===== src/rtl/ii_dispatch_pkg.sv =====
// Shared dispatch definitions: reservation-station channel indices, opgen codes
// and the opgen -> channel routing function used by both RS and ROB logic.
package ii_dispatch_pkg;

    localparam int RS_NUM_DEF     = 4;
    localparam int RS_DEPTH_DEF   = 8;
    localparam int DATA_W_DEF     = 32;
    localparam int ROB_ADDR_W_DEF = 6;
    localparam int OPGEN_W_DEF    = 6;
    localparam int EXC_W_DEF      = 4;

    typedef enum logic [1:0] {
        CH_INT = 2'd0,
        CH_MDU = 2'd1,
        CH_LSU = 2'd2,
        CH_BRU = 2'd3
    } rs_chan_e;

    typedef enum logic [OPGEN_W_DEF-1:0] {
        OP_NOP   = 6'd0,  OP_ADD  = 6'd1,  OP_ADDU  = 6'd2,  OP_SUB  = 6'd3,
        OP_SUBU  = 6'd4,  OP_AND  = 6'd5,  OP_OR    = 6'd6,  OP_XOR  = 6'd7,
        OP_NOR   = 6'd8,  OP_SLT  = 6'd9,  OP_SLTU  = 6'd10, OP_SLL  = 6'd11,
        OP_SRL   = 6'd12, OP_SRA  = 6'd13, OP_CLZ   = 6'd14, OP_CLO  = 6'd15,
        OP_MOVZ  = 6'd16, OP_MOVN = 6'd17,
        OP_DIV   = 6'd18, OP_DIVU = 6'd19, OP_MULT  = 6'd20, OP_MULTU = 6'd21,
        OP_MSUB  = 6'd22, OP_MSUBU = 6'd23, OP_MUL  = 6'd24,
        OP_MEM   = 6'd25,
        OP_BEQ   = 6'd26, OP_BNE  = 6'd27, OP_BLEZ  = 6'd28, OP_BGTZ = 6'd29,
        OP_BLTZ  = 6'd30, OP_BGEZ = 6'd31, OP_J     = 6'd32, OP_JR   = 6'd33
    } opgen_e;

    typedef enum logic {
        HOLD_EMPTY = 1'b0,
        HOLD_FULL  = 1'b1
    } hold_state_e;

    typedef struct packed {
        logic     valid;
        rs_chan_e chan;
    } chan_sel_t;

    // Unlisted codes come back with valid=0 so the dispatcher can discard them.
    function automatic chan_sel_t opgen_to_chan(input logic [OPGEN_W_DEF-1:0] op);
        chan_sel_t sel;
        sel.valid = 1'b1;
        sel.chan  = CH_INT;
        case (op)
            OP_NOP, OP_ADD, OP_ADDU, OP_SUB, OP_SUBU, OP_AND, OP_OR, OP_XOR,
            OP_NOR, OP_SLT, OP_SLTU, OP_SLL, OP_SRL, OP_SRA, OP_CLZ, OP_CLO,
            OP_MOVZ, OP_MOVN:                                   sel.chan = CH_INT;
            OP_DIV, OP_DIVU, OP_MULT, OP_MULTU, OP_MSUB, OP_MSUBU,
            OP_MUL:                                             sel.chan = CH_MDU;
            OP_MEM:                                             sel.chan = CH_LSU;
            OP_BEQ, OP_BNE, OP_BLEZ, OP_BGTZ, OP_BLTZ, OP_BGEZ,
            OP_J, OP_JR:                                        sel.chan = CH_BRU;
            default:                                            sel.valid = 1'b0;
        endcase
        return sel;
    endfunction

endpackage


===== src/rtl/ii_credit_counter.sv =====
// Free-entry credit tracker for one reservation station; saturates at RS_DEPTH
// so a spurious release can never grant more entries than the station owns.
module ii_credit_counter #(
    parameter int RS_DEPTH = 8
) (
    input  logic clk,
    input  logic rst_n,
    input  logic i_issue,
    input  logic i_release,
    input  logic i_flush,
    output logic o_credit_ok
);

    localparam int CNT_W = $clog2(RS_DEPTH + 1);

    logic [CNT_W-1:0] r_credit;
    logic             w_inc;

    assign w_inc       = i_release && (r_credit != CNT_W'(RS_DEPTH));
    assign o_credit_ok = (r_credit != '0);

    always_ff @(posedge clk or negedge rst_n) begin
        if (!rst_n) begin
            r_credit <= CNT_W'(RS_DEPTH);
        end else if (i_flush) begin
            r_credit <= CNT_W'(RS_DEPTH);
        end else begin
            r_credit <= r_credit - CNT_W'(i_issue) + CNT_W'(w_inc);
        end
    end

endmodule


===== src/rtl/ii_dispatch.sv =====
// Instruction dispatcher: routes one instruction per cycle to a reservation station
// by opgen, holding it (and stalling upstream) while the target station has no credit.
module ii_dispatch
    import ii_dispatch_pkg::*;
#(
    parameter int RS_NUM     = RS_NUM_DEF,
    parameter int RS_DEPTH   = RS_DEPTH_DEF,
    parameter int DATA_W     = DATA_W_DEF,
    parameter int ROB_ADDR_W = ROB_ADDR_W_DEF,
    parameter int OPGEN_W    = OPGEN_W_DEF,
    parameter int EXC_W      = EXC_W_DEF
) (
    input  logic                  clk,
    input  logic                  rst_n,
    input  logic                  i_flush,
    input  logic                  i_can_issue,
    input  logic [ROB_ADDR_W-1:0] i_rob_addr,
    input  logic [OPGEN_W-1:0]    i_opgen,
    input  logic [EXC_W-1:0]      i_exception_type,
    input  logic                  i_operand_is_ref_1,
    input  logic                  i_operand_is_ref_2,
    input  logic [DATA_W-1:0]     i_operand_data_1,
    input  logic [DATA_W-1:0]     i_operand_data_2,
    input  logic [DATA_W-1:0]     i_pc,
    input  logic [RS_NUM-1:0]     i_rs_release,
    output logic                  o_stall_request,
    output logic [RS_NUM-1:0]     o_rs_wen,
    output logic [ROB_ADDR_W-1:0] o_rob_addr,
    output logic [OPGEN_W-1:0]    o_opgen,
    output logic [EXC_W-1:0]      o_exception_type,
    output logic                  o_operand_is_ref_1,
    output logic                  o_operand_is_ref_2,
    output logic [DATA_W-1:0]     o_operand_data_1,
    output logic [DATA_W-1:0]     o_operand_data_2,
    output logic [DATA_W-1:0]     o_pc,
    output logic                  o_drop_pulse
);

    hold_state_e           r_state;
    hold_state_e           w_state_next;
    logic [ROB_ADDR_W-1:0] r_hold_rob_addr;
    logic [OPGEN_W-1:0]    r_hold_opgen;
    logic [EXC_W-1:0]      r_hold_exception_type;
    logic                  r_hold_is_ref_1;
    logic                  r_hold_is_ref_2;
    logic [DATA_W-1:0]     r_hold_data_1;
    logic [DATA_W-1:0]     r_hold_data_2;
    logic [DATA_W-1:0]     r_hold_pc;

    logic                  w_hold_valid;
    logic                  w_src_valid;
    chan_sel_t             w_sel;
    logic [RS_NUM-1:0]     w_credit_ok;
    logic [RS_NUM-1:0]     w_rs_wen;
    logic                  w_drop;
    logic                  w_capture;

    assign w_hold_valid = (r_state == HOLD_FULL);
    assign w_src_valid  = w_hold_valid || i_can_issue;

    // Payload always follows the selected source; rs_wen qualifies it.
    assign o_rob_addr         = w_hold_valid ? r_hold_rob_addr       : i_rob_addr;
    assign o_opgen            = w_hold_valid ? r_hold_opgen          : i_opgen;
    assign o_exception_type   = w_hold_valid ? r_hold_exception_type : i_exception_type;
    assign o_operand_is_ref_1 = w_hold_valid ? r_hold_is_ref_1       : i_operand_is_ref_1;
    assign o_operand_is_ref_2 = w_hold_valid ? r_hold_is_ref_2       : i_operand_is_ref_2;
    assign o_operand_data_1   = w_hold_valid ? r_hold_data_1         : i_operand_data_1;
    assign o_operand_data_2   = w_hold_valid ? r_hold_data_2         : i_operand_data_2;
    assign o_pc               = w_hold_valid ? r_hold_pc             : i_pc;

    assign w_sel = opgen_to_chan(OPGEN_W_DEF'(o_opgen));

    genvar g;
    generate
        for (g = 0; g < RS_NUM; g++) begin : g_chan
            ii_credit_counter #(
                .RS_DEPTH (RS_DEPTH)
            ) u_credit (
                .clk         (clk),
                .rst_n       (rst_n),
                .i_issue     (w_rs_wen[g]),
                .i_release   (i_rs_release[g]),
                .i_flush     (i_flush),
                .o_credit_ok (w_credit_ok[g])
            );
        end
    endgenerate

    always_ff @(posedge clk or negedge rst_n) begin
        if (!rst_n) begin
            r_state <= HOLD_EMPTY;
        end else begin
            r_state <= w_state_next;
        end
    end

    // Only the input port can carry an unmapped opgen; the hold register never captures one.
    always_comb begin
        w_state_next = r_state;
        w_rs_wen     = '0;
        w_drop       = 1'b0;
        w_capture    = 1'b0;
        if (i_flush) begin
            w_state_next = HOLD_EMPTY;
        end else if (rst_n && w_src_valid) begin
            if (!w_sel.valid) begin
                w_drop = 1'b1;
            end else if (w_credit_ok[w_sel.chan]) begin
                w_rs_wen[w_sel.chan] = 1'b1;
                w_state_next         = HOLD_EMPTY;
            end else if (!w_hold_valid) begin
                w_capture    = 1'b1;
                w_state_next = HOLD_FULL;
            end
        end
    end

    always_ff @(posedge clk or negedge rst_n) begin
        if (!rst_n) begin
            r_hold_rob_addr       <= '0;
            r_hold_opgen          <= '0;
            r_hold_exception_type <= '0;
            r_hold_is_ref_1       <= 1'b0;
            r_hold_is_ref_2       <= 1'b0;
            r_hold_data_1         <= '0;
            r_hold_data_2         <= '0;
            r_hold_pc             <= '0;
        end else if (w_capture) begin
            r_hold_rob_addr       <= i_rob_addr;
            r_hold_opgen          <= i_opgen;
            r_hold_exception_type <= i_exception_type;
            r_hold_is_ref_1       <= i_operand_is_ref_1;
            r_hold_is_ref_2       <= i_operand_is_ref_2;
            r_hold_data_1         <= i_operand_data_1;
            r_hold_data_2         <= i_operand_data_2;
            r_hold_pc             <= i_pc;
        end
    end

    assign o_rs_wen        = w_rs_wen;
    assign o_drop_pulse    = w_drop;
    assign o_stall_request = w_hold_valid;

endmodule


===== config.mk =====
export PLATFORM = asap7
export DESIGN_NAME = ii_dispatch
export DESIGN_NICKNAME = d
export VERILOG_FILES = /design/src/rtl/ii_dispatch_pkg.sv /design/src/rtl/ii_credit_counter.sv /design/src/rtl/ii_dispatch.sv
export SDC_FILE = /design/constraint.sdc
export NUM_CORES = 1
export LEC_CHECK = 0
export ABC_CLOCK_PERIOD_IN_PS = 930
export BUFFER_PORTS_ARGS = -buffer_cell BUFx2_ASAP7_75t_R
export CAP_MARGIN = 25
export CELL_PAD_IN_SITES_DETAIL_PLACEMENT = 1
export CELL_PAD_IN_SITES_GLOBAL_PLACEMENT = 2
export CORE_MARGIN = 1
export CORE_UTILIZATION = 38
export CORNER = WC
export DETAILED_ROUTE_END_ITERATION = 10
export PLACE_DENSITY_LB_ADDON = 0.12
export SLEW_MARGIN = 20
export SYNTH_ARGS = -nofsm -noshare
export SYNTH_HDL_FRONTEND = slang
export SYNTH_SLANG_ARGS = --single-unit

===== constraint.sdc =====
# times in ps, capacitances in fF
create_clock -name clk -period 930 [get_ports clk]
set_input_delay 46.5 -clock clk [delete_from_list [all_inputs] [get_ports clk]]
set_output_delay 46.5 -clock clk [all_outputs]
set_load 3 [all_outputs]

Word-level counts from Yosys, hierarchy flattened
Cells that the tools add are included.

Register bits: 131. Memories kept: 0. Bits in read-only memories: 0. RAM bits: 0. Bits in latches: 0.

Bitwise logic cells: 0. Multipliers: 0. $add $sub $neg: 8. Div/mod/pow operators: 0. Equality and inequality tests: 37. Reduce and logical (&&, ||, !) cells: 18. Mux-type cells: 34. Shift-type cells: 0. $lt $le $gt $ge: 2.

Operators by type and width (count): 6-bit by 5-bit == test with 1-bit output, second input constant (16); 32-bit two-way mux (3); 6-bit by 4-bit == test with 1-bit output, second input constant (8); 4-bit two-way mux (9); 34-bit OR reduction (1); 6-bit by 3-bit == test with 1-bit output, second input constant (4); 1-bit two-way mux (17); 4-bit by 1-bit adder with 4-bit output (4); 4-bit inequality test, second input constant (4); 4-bit nonzero test (4); 4-bit by 1-bit subtractor with 4-bit output (4); 6-bit by 2-bit == test with 1-bit output, second input constant (2); 6-bit == test, second input constant (2); 6-bit two-way mux (2); 8-bit OR reduction (1); 7-bit OR reduction (1); 6-bit by 1-bit == test with 1-bit output, second input constant (1); 1-bit logical AND (6); 6-bit zero test (1); 2-bit case mux with 3 select lines (1); 2-bit nonzero test (2); 2-bit by 3-bit less-than comparator with 1-bit output, second input constant (1); 1-bit binary-select mux with 2-bit select (1); 1-bit demux with 2-bit select (1); other kinds (3) (3).

Depth between registers and ports, before layout
Gate-level depths: netlist (run 1).

Word-level depth: 15. Gate-level depth with buffers: 13. Gate-level depth less buffers: 11.

By module
Synthesis (run 1) repeated with hierarchy kept, for this count alone.

Cell total of the unflattened synthesis: 810. Area total of the unflattened synthesis: 115.926 µm².

Modules (own cells, without submodules): ii_dispatch (area an instance 96.797 µm², cells an instance 674, times used 1); ii_credit_counter (area an instance 4.782 µm², cells an instance 34, times used 4).

Worst setup path before layout (run 1)
No wires, ideal clock.

Path kind: register to register. Start point: register r_state (netlist: o_stall_request). End point: register g_chan[2].u_credit.r_credit[2]. Cell stages (with the launch flop): 12. Arrival: 609.6 ps. Path slack: 286.5 ps. Path buffers: 1. Cells stage by stage: DFFASRHQNx1 > INVx1 > OA211x2 > BUFx2 > OA211x2 > AND3x1 > XNOR2x2 > AND2x2 > FAx1 > XNOR2x2 > XNOR2x2 > AND2x2.

Cells in the longest elaborated chain, start to end: 15.

RTL lines: from (decl) (RTL line ii_dispatch.sv:39) `hold_state_e r_state;`; from (signal assigned) (RTL line ii_dispatch.sv:93) `r_state <= w_state_next;`; 6-bit two-way mux (RTL line ii_dispatch.sv:63) `assign o_opgen = w_hold_valid ? r_hold_opgen : i_opgen;`; 6-bit by 5-bit == test with 1-bit output or 6-bit == test (tied branches) (RTL line ii_dispatch_pkg.sv:47) `case (op)`; 8-bit OR reduction or 7-bit OR reduction (tied branches); 2-bit case mux with 3 select lines (RTL line ii_dispatch_pkg.sv:47); 2-bit by 3-bit less-than comparator with 1-bit output (not written as such) or 2-bit by 1-bit >= comparator with 1-bit output (tied branches) (RTL line ii_dispatch.sv:109) `w_rs_wen[w_sel.chan] = 1'b1;`; 1-bit logical AND (not written as such) (RTL line ii_dispatch.sv:109); 1-bit two-way mux (not written as such) (RTL line ii_dispatch.sv:109); 1-bit demux with 2-bit select (RTL line ii_dispatch.sv:109); 4-bit two-way mux (RTL line ii_dispatch.sv:108) `end else if (w_credit_ok[w_sel.chan]) begin`; 4-bit two-way mux (RTL line ii_dispatch.sv:106) `if (!w_sel.valid) begin`; 4-bit two-way mux (*) (RTL line ii_dispatch.sv:105) `end else if (rst_n && w_src_valid) begin`; 4-bit two-way mux (*) (RTL line ii_dispatch.sv:103) `if (i_flush) begin`; 4-bit by 1-bit subtractor with 4-bit output (*) (RTL line ii_credit_counter.sv:28) `r_credit <= r_credit - CNT_W'(i_issue) + CNT_W'(w_inc);`; 4-bit by 1-bit adder with 4-bit output (*) (RTL line ii_credit_counter.sv:28); 4-bit two-way mux (*) (RTL line ii_credit_counter.sv:25) `end else if (i_flush) begin`; to (signal assigned) (RTL line ii_credit_counter.sv:24) `r_credit <= CNT_W'(RS_DEPTH);`; to (signal assigned) (RTL line ii_credit_counter.sv:26) `r_credit <= CNT_W'(RS_DEPTH);`; to (signal assigned) (RTL line ii_credit_counter.sv:28); to (decl) (RTL line ii_credit_counter.sv:16) `logic [CNT_W-1:0] r_credit;`.

Mark *: on every way between the ends. The rest lies on a longest branch, timed or not. The select of a mux whose other input is x is not followed. A chain may end at the register's enable or synchronous reset.

Worst setup path after layout (run 1)
Start point: register r_state (netlist: o_stall_request). End point: register r_hold_data_1[23].

Cells in the longest elaborated chain, start to end: 10.

RTL lines: 6-bit two-way mux (RTL line ii_dispatch.sv:63); 6-bit by 5-bit == test with 1-bit output or 6-bit == test (tied branches) (RTL line ii_dispatch_pkg.sv:47); 8-bit OR reduction or 7-bit OR reduction (tied branches); 2-bit case mux with 3 select lines (RTL line ii_dispatch_pkg.sv:47); 1-bit binary-select mux with 2-bit select (RTL line ii_dispatch.sv:108); 1-bit two-way mux (not written as such) (RTL line ii_dispatch.sv:108); 1-bit two-way mux (RTL line ii_dispatch.sv:108); 1-bit two-way mux (RTL line ii_dispatch.sv:106); 1-bit two-way mux (*) (RTL line ii_dispatch.sv:105); 1-bit two-way mux (*) (RTL line ii_dispatch.sv:103); to (signal assigned) (RTL line ii_dispatch.sv:134) `r_hold_data_1 <= i_operand_data_1;`; to (decl) (RTL line ii_dispatch.sv:46) `logic [DATA_W-1:0] r_hold_data_1;`.

Marked as above.

==> results of run 1 <==
[layout by cell type (no fill, tap or decap), drive strengths merged, types with 17 or more instances in the layout]
cell       count
OA21          17
TIEHI        131
DFFASRHQN    131
BUF          423
AO21         110
AND4         119
NOR2         110
AOI21        119
NAND2         24
AND2          23
INV          141
[power by group through the flow]
stage	combinational (W)	clock (W)	sequential [W]
2_1_floorplan	0.0000982	0	0.000224
3_3_place_gp	0.000126	0	0.000229
3_5_place_dp	0.000128	0	0.000229
4_1_cts	0.000136	0.000144	0.000227
5_1_grt	0.000145	0.000149	0.000230
6_report	0.000137	0.000142	0.000227
[registers in the layout, summed over array words and instances (netlist names)]
name,cells
r_hold_is_ref_1,1
r_hold_rob_addr,6
o_stall_request,1
r_hold_pc,32
r_hold_exception_type,4
r_hold_is_ref_2,1
g_chan.u_credit.r_credit,16
r_hold_data_2,32
r_hold_opgen,6
r_hold_data_1,32
[per-layer routing]
metal / vias up / global-route usage [%] / wire, um
M2: 5768 / 21.8 / 1280
M6: 0 / 0 / 0
M3: 519 / 19.0 / 1530
M7: - / 0 / 0
M4: 150 / 3.59 / 287
M5: 0 / 3.27 / 153
M1: 4001 / - / -
[cell type report]
cell class | count | area (sq um)
clock buffer | 27 | 5.06
multi-input combinational | 599 | 61.2
tap | 132 | 3.85
timing repair buffer | 396 | 31.3
inverter | 136 | 6.01
fill | 2356 | 158
sequential | 131 | 49.7
tie | 131 | 5.73
clock inverter | 5 | 0.394
[through the flow]
step	util (%)	hold slack, ps	cell area, sq um	std cells
floorplan	-	3.66	130	1081
global placement	45.5	73.6	146	1391
detailed placement	45.6	74.2	146	1394
CTS	50.0	0.326	161	1547
global route	50.8	0.924	163	1557
finish	50.8	7.35	163	1557
[critical path, delay by kind of cell, from the launching register on]
kind	cells	cell delay, ps
buf+inv	2	147
compound gates	3	190
simple gates	3	159
flops	1	151
[kinds of logic (layout without fill, tap and decap cells)]
family          count (synthesis)  after routing
buf+inv                       220            564
flops                         131            131
other cells                     1            131
simple gates                  311            311
xor+xnor                       13             13
fa+ha+maj                       4              4
compound gates                271            271
[how the worst min path moves through the flow]
stage	end	slack, ps	depth (start not counted)
2_1_floorplan	g_chan[0].u_credit.r_credit[3]	4	0
3_3_place_gp	r_hold_data_2[7]	74	1
3_5_place_dp	r_hold_data_2[7]	74	1
4_1_cts	g_chan[3].u_credit.r_credit[3]	0.3	5
5_1_grt	g_chan[0].u_credit.r_credit[0]	0.9	5
6_report	r_hold_opgen[2]	7	4
[timing repair]
item | CTS | global route
hold buffers | 121 | 2
hold endpoints to repair | 156 | 5
setup buffers | 0 | 0
==> metrics.yaml, run 1 <==
status: "finished, final reports clean"
fin_nets: 1538
synth_area_sq_um: 125
synthAdderAreaFrac_pct: 0.655
grt_pass1_wl_um: 5120
synth_seq_cells: 131
synth_flop_cell: "DFFASRHQNx1"
slowest_delay_ps: 151
cts-htree-levels: 4
arrival_ps: 824
grt_usage_pct: 9.72
initial_core_util_pct: 38.8
reg2reg_to: "r_hold_data_1[23]"
pre_cts_slack_ps: 202
period_share_pct: 79.7
postSynthAreaPerCell_sq_um: 0.131
synth.most_common_cell: "INVx1"
die_w_um: 20.1
yosys.area.top_type_share_pct: 39.9
rsz0062_at_grt: "no"
synth_xor_area_share_pct: 1.67
via_per_inst: 6.70
tritoncts: "built"
netlist-cell-type-count: 37
path_cells: "INVx1 -> AND3x1 -> OA211x2 -> AO32x1 -> AND2x2 -> OR4x1 -> BUFx5 -> AOI21x1"
n_antenna_cell: 0
fin_worst_skew_ps: 8.57
cts.sinks: 131
endpoint: "r_hold_data_1[23]"
clkTransAtPathRegs_ps: 22
worst_pin_slew_ps: 261
drive_gt1_share_pct: 34.7
drv_cap: 0
reg2reg_slack_ps: 189
setup_slack_ps: 189
hold_path_class: "input pin to flop"
grt_max_degree: 89
io_pins: 242
fmax_mhz: 1350
crit_path_end_kind: "flop"
p_sw_w: 0.000160
timing.rr.start: "o_stall_request"
clk_latency_ps: 126
chipHeight_um: 20.1
dieArea_sq_um: 404
grt_pass1_vias: 10200
comb_power_share_pct: 27.1
setup_viol: 0
cp-startpoint: "o_stall_request"
wl_per_cell_um: 2.09
std_cell_rows: 66
ys_top_cells_by_area: "DFFASRHQNx1 40%, AOI21x1 11%, AND4x1 9.7%"
core_area_sq_um: 321
syn_inst: 951
p_per_area_nw_per_um2: 3090
fin_crit_ps: 741
first_pass_iters: 6
final_max_slew_viol_count: 0
synth_largest_area_cell: "DFFASRHQNx1"
gp_congestion: 0.541
hold_start: "i_opgen[2]"
critPathKind: "flop to flop"
syn_to_final_growth_pct: 30.9
numCtsBuffers: 17
synth-simple-area-share_pct: 23.6
cp.required_ps: 1013
yosysSeqAreaShare_pct: 39.9
synth_warnings: 1
timing.slew.headroom_pct: 18.3
cts_root_buffer: "BUFx4"
p_seq_share_pct: 44.9
tns_ps: 0
io_buffer_count: 241
drt_iter0_markers: 169
synth_compound_area_share_pct: 23.1
clockBufferDepth: 2
internal-power_w: 0.000343
fin_total_pwr_w: 0.000505
rr_worst_depth: 8
worst-path-max-fanout: 60
synthArstFlopShare_pct: 100
p_sw_share_pct: 31.8
drc: 0
ys_top_cells_by_count: "134 x INVx1, 131 x DFFASRHQNx1, 119 x AOI21x1"
clock_power_share_pct: 28.0
worst_path_max_delay_cell: "DFFASRHQNx1"
ir_drop_mv: 1.29
synth_comb_area_leader: "simple AND/OR/NAND/NOR gates"
wirelength_um: 3250
grt.overflow.total: 0
dpl.hpwl_um: 2200
ant_nets: 0
num_vias: 10400
p_leak_nw: 1790
start_kind: "flop"
finalHoldViolCount: 0
Note: power is estimated with default switching activity, not from simulation.
==> inputs of run 2 (changes only) <==
--- a/config.mk
+++ b/config.mk
@@ -5,13 +5,13 @@
 export SDC_FILE = /design/constraint.sdc
 export NUM_CORES = 1
 export LEC_CHECK = 0
-export ABC_CLOCK_PERIOD_IN_PS = 930
+export ABC_CLOCK_PERIOD_IN_PS = 665
 export BUFFER_PORTS_ARGS = -buffer_cell BUFx2_ASAP7_75t_R
 export CAP_MARGIN = 25
 export CELL_PAD_IN_SITES_DETAIL_PLACEMENT = 1
 export CELL_PAD_IN_SITES_GLOBAL_PLACEMENT = 2
 export CORE_MARGIN = 1
-export CORE_UTILIZATION = 38
+export CORE_UTILIZATION = 32
 export CORNER = WC
 export DETAILED_ROUTE_END_ITERATION = 10
 export PLACE_DENSITY_LB_ADDON = 0.12
==> constraint.sdc (replaced) <==
# times in ps, capacitances in fF
create_clock -name clk -period 665 [get_ports clk]
set_input_delay 33.25 -clock clk [delete_from_list [all_inputs] [get_ports clk]]
set_output_delay 33.25 -clock clk [all_outputs]
set_load 3 [all_outputs]
==> run 2 against run 1 <==
Non-clock buffer count is 114 higher. Count of clock-buffer cells in the layout stayed put. Largest cell class unchanged. Die area is 17% higher. Design area is 4.5% higher. Total power is 41% higher. Critical path type unchanged. Flip-flop and latch count stayed put. Critical path depth is 3 higher.
==> metrics.yaml, run 2 (synthesized netlist as in run 1, its figures left out) <==
final_cell_mix: "489 x BUFx2, 134 x INVx1, 131 x DFFASRHQNx1, 131 x TIEHIx1, 119 x AOI21x1"
first_pass_iters: 4  # -2
clockBufferDepth: 2  # unchanged
fin_total_pwr_w: 0.000711  # +41%
worst-path-max-fanout: 6  # -90%
fin_nets: 1652  # +7.4%
gp_congestion: 0.547  # +1.1%
grt_pass1_wl_um: 5700  # +11%
drv_cap: 0  # unchanged
critPathKind: "flop to flop"
ant_nets: 0  # unchanged
syn_to_final_growth_pct: 36.9
final_max_slew_viol_count: 0  # unchanged
cts_root_buffer: "BUFx4"
p_per_area_nw_per_um2: 4170  # +35%
drt_iter0_markers: 184  # +8.9%
clk_latency_ps: 126  # about the same
timing.slew.headroom_pct: 28.5  # +10 points
internal-power_w: 0.000481  # +40%
grt_max_degree: 76  # -15%
p_leak_nw: 1860  # +4.1%
drc: 0  # unchanged
grt.overflow.total: 0  # unchanged
die_w_um: 21.7  # +8.1%
tns_ps: 0  # unchanged
grt_pass1_vias: 10900  # +7.2%
io_buffer_count: 241  # unchanged
period_share_pct: 96.2  # +17 points
tritoncts: "built"
cts-htree-levels: 4  # unchanged
worst_pin_slew_ps: 229  # -32.5 ps
std_cell_rows: 72  # +9.1%
wirelength_um: 3590  # +11%
comb_power_share_pct: 27.5  # +0.4 points
clock_power_share_pct: 27.9  # about the same
finalHoldViolCount: 0  # unchanged
start_kind: "flop"
io_pins: 242  # unchanged
p_sw_share_pct: 32.1  # +0.33 points
dieArea_sq_um: 472  # +17%
nFillCells: 2704  # +15%
crit_path_end_kind: "flop"
wl_per_cell_um: 2.13  # +2.2%
initial_core_util_pct: 32.6  # -6.2 points
numCtsBuffers: 17  # unchanged
n_antenna_cell: 0  # unchanged
arrival_ps: 733  # -91 ps
num_vias: 11000  # +5.3%
ir_drop_mv: 1.52  # +17%
hold_path_class: "input pin to flop"
via_per_inst: 6.53  # -2.6%
drive_gt1_share_pct: 39.6  # +4.9 points
cts.sinks: 131  # unchanged
p_seq_share_pct: 44.5  # -0.4 points
core_area_sq_um: 382  # +19%
final_common_cell: "BUFx2"
clkTransAtPathRegs_ps: 22  # about the same
top_regs: "r_hold_data_1 x32, r_hold_data_2 x32, r_hold_pc x32"
rsz0062_at_grt: "no"
chipHeight_um: 21.7  # +8.1%
status: "finished, final reports clean"
fin_worst_skew_ps: 7.63  # -0.938 ps
fin_crit_ps: 640  # -101 ps
cp.required_ps: 758  # -255 ps
grt_usage_pct: 9.30  # -0.41 points
fmax_mhz: 1560  # +16%
p_sw_w: 0.000228  # +42%
setup_viol: 0  # unchanged
dpl.hpwl_um: 2350  # +6.6%
-- run 2: cell type report --
type	count	area, sq um	share of cell area (%)
tie cells	131	5.73	3.36
inverters	136	6.01	3.52
flip-flops and latches	131	49.7	29.1
clock inverters	5	0.423	0.248
well taps	144	4.20	2.46
multi-input cells	599	61.2	35.9
repair buffers	510	38.4	22.5
clock buffers	27	5.00	2.93
-- run 2: timing repair --
item | CTS | global route
setup buffers | 0 | 2
setup endpoints to repair | 36 | 134
hold buffers | 236 | 0
gates resized for setup | 3 | 7
hold endpoints to repair | 255 | 0
-- run 2: worst max-delay path: stages (launching register included) --
cell         delay, ps
DFFASRHQNx1        106
BUFx2               50
OA21x2              51
INVx1               36
OA211x2             52
AND3x1              45
XNOR2x2             59
AND2x2              34
FAx1                35
XNOR2x2             68
XNOR2x2             43
AND2x2              28
-- run 2: path summary, 6_finish.rpt --
kind                            slack (ps)  cells past startpoint                              to             from
worst min-delay path                     5                      5                 r_hold_opgen[0]       i_opgen[0]
worst min register to register          86                      1                 r_hold_opgen[4]  r_hold_opgen[4]
max in group asynchronous              475                      6  g_chan[3].u_credit.r_credit[3]            rst_n
worst max-delay path                    25                     11  g_chan[2].u_credit.r_credit[2]  o_stall_request
min in group asynchronous               12                      5               r_hold_data_2[12]            rst_n
worst max register to register          25                     11  g_chan[2].u_credit.r_credit[2]  o_stall_request
-- run 2: power groups by stage --
stage	registers, W	logic (W)	clock network, W
floorplan	0.000313	0.000137	0
global placement	0.000320	0.000177	0
detailed placement	0.000320	0.000178	0
CTS	0.000317	0.000197	0.000202
global route	0.000321	0.000208	0.000209
finish	0.000317	0.000196	0.000199
-- run 2: routing by layer --
metal / vias up / track usage, % / routed length (um)
M1: 4229 / - / -
M2: 6125 / 20.4 / 1430
M3: 480 / 18.9 / 1760
M4: 155 / 3.14 / 255
M5: 0 / 2.89 / 140
M6: 0 / 0 / 0
M7: - / 0 / 0
-- run 2: through the flow --
| step | instance area (sq um) | hold slack (ps) | cells | setup WS, ps | utilization, % |
|---|---|---|---|---|---|
| after CTS | 170 | 0.0487 | 1681 | 3.73 | 44.6 |
| after floorplan | 130 | -9.59 | 1081 | 21.5 | - |
| after global routing | 171 | 0.493 | 1683 | 1.72 | 44.6 |
| after global placement | 148 | 34.2 | 1413 | 21.2 | 38.6 |
| final | 171 | 5.36 | 1683 | 25.5 | 44.6 |
| after detailed placement | 148 | 34.3 | 1413 | 14.2 | 38.6 |
==> inputs of run 3 (changes only) <==
--- a/config.mk
+++ b/config.mk
@@ -14,7 +14,7 @@
 export CORE_UTILIZATION = 32
 export CORNER = WC
 export DETAILED_ROUTE_END_ITERATION = 10
-export PLACE_DENSITY_LB_ADDON = 0.12
+export PLACE_DENSITY = 0.86
 export SLEW_MARGIN = 20
 export SYNTH_ARGS = -nofsm -noshare
 export SYNTH_HDL_FRONTEND = slang
==> run 3 against run 2 <==
Combinational power is essentially flat. Utilization shrank 0.11 points. Sequential share of layout area grew 0.070 points. Highest routed layer unchanged. Flip-flop and latch count is the same. Sequential power is essentially flat. Count of clock-buffer cells in the layout shrank 9. Clock power shrank 10%. Register-to-register slack is essentially flat. Final cell count is essentially flat. Largest power group unchanged. First-iteration DRC count grew 4.9%. Routed wire length grew 2.1%.
==> metrics.yaml, run 3 (synthesized netlist as in run 1, its figures left out) <==
dpl.hpwl_um: 2380  # +1.6%
first_pass_iters: 4  # unchanged
top_regs: "r_hold_data_1 x32, r_hold_data_2 x32, r_hold_pc x32"
num_vias: 11300  # +2.8%
numCtsBuffers: 17  # unchanged
tns_ps: 0  # unchanged
fin_nets: 1653  # +0.061%
drc: 0  # unchanged
path_cells: "BUFx2 -> NAND2x1 -> OA21x2 -> INVx2 -> AND2x2 -> AO32x1 -> AND2x2 -> OR4x1 -> BUFx6f -> BUFx3 -> AOI21x1"
timing.slew.headroom_pct: 31.0  # +2.5 points
io_buffer_count: 241  # unchanged
cts-htree-levels: 4  # unchanged
via_per_inst: 6.71  # +2.8%
wl_per_cell_um: 2.18  # +2.1%
dieArea_sq_um: 472  # unchanged
start_kind: "flop"
worst-path-max-fanout: 15  # +9
grt_max_degree: 75  # -1.3%
io_pins: 242  # unchanged
cp.required_ps: 755  # -4 ps
final_max_slew_viol_count: 0  # unchanged
grt_pass1_vias: 10700  # -2.0%
fmax_mhz: 1560  # about the same
p_sw_w: 0.000240  # +5.1%
worst_pin_slew_ps: 221  # -8.07 ps
grt_pass1_wl_um: 5730  # +0.44%
grt.overflow.total: 0  # unchanged
fin_worst_skew_ps: 8.71  # +1.08 ps
m3WireLength_um: 1760  # -0.11%
clockBufferDepth: 2  # unchanged
period_share_pct: 96.1  # about the same
p_leak_nw: 1850  # -0.40%
grt_usage_pct: 9.30  # about the same
drive_gt1_share_pct: 39.7  # about the same
hold_path_class: "input pin to flop"
final_cell_mix: "490 x BUFx2, 134 x INVx1, 131 x DFFASRHQNx1, 131 x TIEHIx1, 119 x AOI21x1"
arrival_ps: 729  # -4 ps
clkTransAtPathRegs_ps: 24  # +2 ps
wl_m2_um: 1430  # -0.14%
die_w_um: 21.7  # unchanged
wirelength_um: 3670  # +2.1%
instances_no_fill: 1684  # +0.059%
rsz0062_at_grt: "yes"
initial_core_util_pct: 32.6  # unchanged
ant_nets: 0  # unchanged
worst_path_max_delay_cell: "DFFASRHQNx1"
clock_power_share_pct: 25.7  # -2.2 points
final_common_cell: "BUFx2"
cp_common_cell: "AND2x2"
chipHeight_um: 21.7  # unchanged
fin_crit_ps: 639  # -0.502 ps
core_area_sq_um: 382  # unchanged
p_seq_share_pct: 45.8  # +1.3 points
slowest_delay_ps: 114  # +8 ps
cts_root_buffer: "BUFx4"
critPathKind: "flop to flop"
crit_path_end_kind: "flop"
drt_iter0_markers: 193  # +4.9%
cts.sinks: 131  # unchanged
drv_cap: 0  # unchanged
comb_power_share_pct: 28.5  # +1.0 points
syn_to_final_growth_pct: 36.6
p_sw_share_pct: 34.6  # +2.5 points
p_per_area_nw_per_um2: 4080  # -2.2%
n_antenna_cell: 0  # unchanged
nFillCells: 2670  # -1.3%
gp_congestion: 0.561  # +2.4%
internal-power_w: 0.000452  # -6.0%
status: "finished, final reports clean"
wl_m4_um: 367  # +44%
clk_latency_ps: 126  # about the same
setup_viol: 0  # unchanged
std_cell_rows: 72  # unchanged
dp_cells: 1417  # +0.28%
ir_drop_mv: 1.60  # +5.6%
tritoncts: "built"
finalHoldViolCount: 0  # unchanged
-- run 3: final timing paths --
path                       slack (ps)  cells past startpoint                        endpoint                 start
min reg2reg                        86                      1              r_hold_rob_addr[3]    r_hold_rob_addr[3]
min                                 5                      5               r_hold_data_1[19]  i_operand_data_1[19]
min in group asynchronous          13                      5               r_hold_data_2[19]                 rst_n
max reg2reg                        26                     11                r_hold_data_1[7]       o_stall_request
max                                26                     11                r_hold_data_1[7]       o_stall_request
max in group asynchronous         487                      5  g_chan[0].u_credit.r_credit[3]                 rst_n
-- run 3: power groups by stage --
| stage | logic [W] | clock network [W] | registers [W] |
|---|---|---|---|
| finish | 0.000198 | 0.000179 | 0.000318 |
| global route | 0.000209 | 0.000187 | 0.000322 |
| CTS | 0.000196 | 0.000182 | 0.000318 |
| detailed placement | 0.000179 | 0 | 0.000320 |
| global placement | 0.000176 | 0 | 0.000320 |
| floorplan | 0.000137 | 0 | 0.000313 |
-- run 3: per-layer routing --
| metal | share of wire (%) | track usage [%] | vias to the layer above |
|---|---|---|---|
| M2 | 39 | 21.5 | 6237 |
| M5 | 3.0 | 2.15 | 0 |
| M1 | - | - | 4231 |
| M6 | 0 | 0 | 0 |
| M3 | 48 | 18.4 | 689 |
| M4 | 10 | 3.45 | 145 |
| M7 | 0 | 0 | - |
-- run 3: critical path, delay by kind of cell, from the launching register on --
| kind | cells | cell delay [ps] |
|---|---|---|
| buffers and inverters | 4 | 184 |
| AND/OR/NAND/NOR | 4 | 166 |
| AO/OA/AOI/OAI | 3 | 130 |
| flip-flops | 1 | 114 |
-- run 3: what timing repair did --
item / CTS / global route
endpoints found under the setup margin: 44 / 71
setup buffers: 0 / 3
hold buffers: 225 / 5
gates resized for setup: 3 / 3
hold endpoints to repair: 184 / 5
pin swaps: 0 / 0
-- run 3: area by class of cell --
cell class                 instances  area, sq um  area share, %
multi-input combinational        599         61.2           35.9
sequential                       131         49.7           29.2
timing repair buffer             511         38.7           22.7
inverter                         136         6.01           3.53
tie                              131         5.73           3.37
tap                              144         4.20           2.47
clock buffer                      18         3.44           2.02
clock inverter                    14         1.31          0.771
-- run 3: per-stage QoR --
stage | cell area, sq um | power, W | setup slack (ps) | util [%] | hold WS [ps]
after floorplan | 130 | 0.000450 | 21.5 | - | -9.59
after detailed placement | 148 | 0.000499 | 22.1 | 38.7 | 37.0
after global routing | 170 | 0.000718 | -3.64 | 44.5 | 0.928
after CTS | 169 | 0.000696 | 6.73 | 44.2 | 0.156
after global placement | 148 | 0.000496 | 35.7 | 38.7 | 37.0
final | 170 | 0.000694 | 26.0 | 44.5 | 5.24
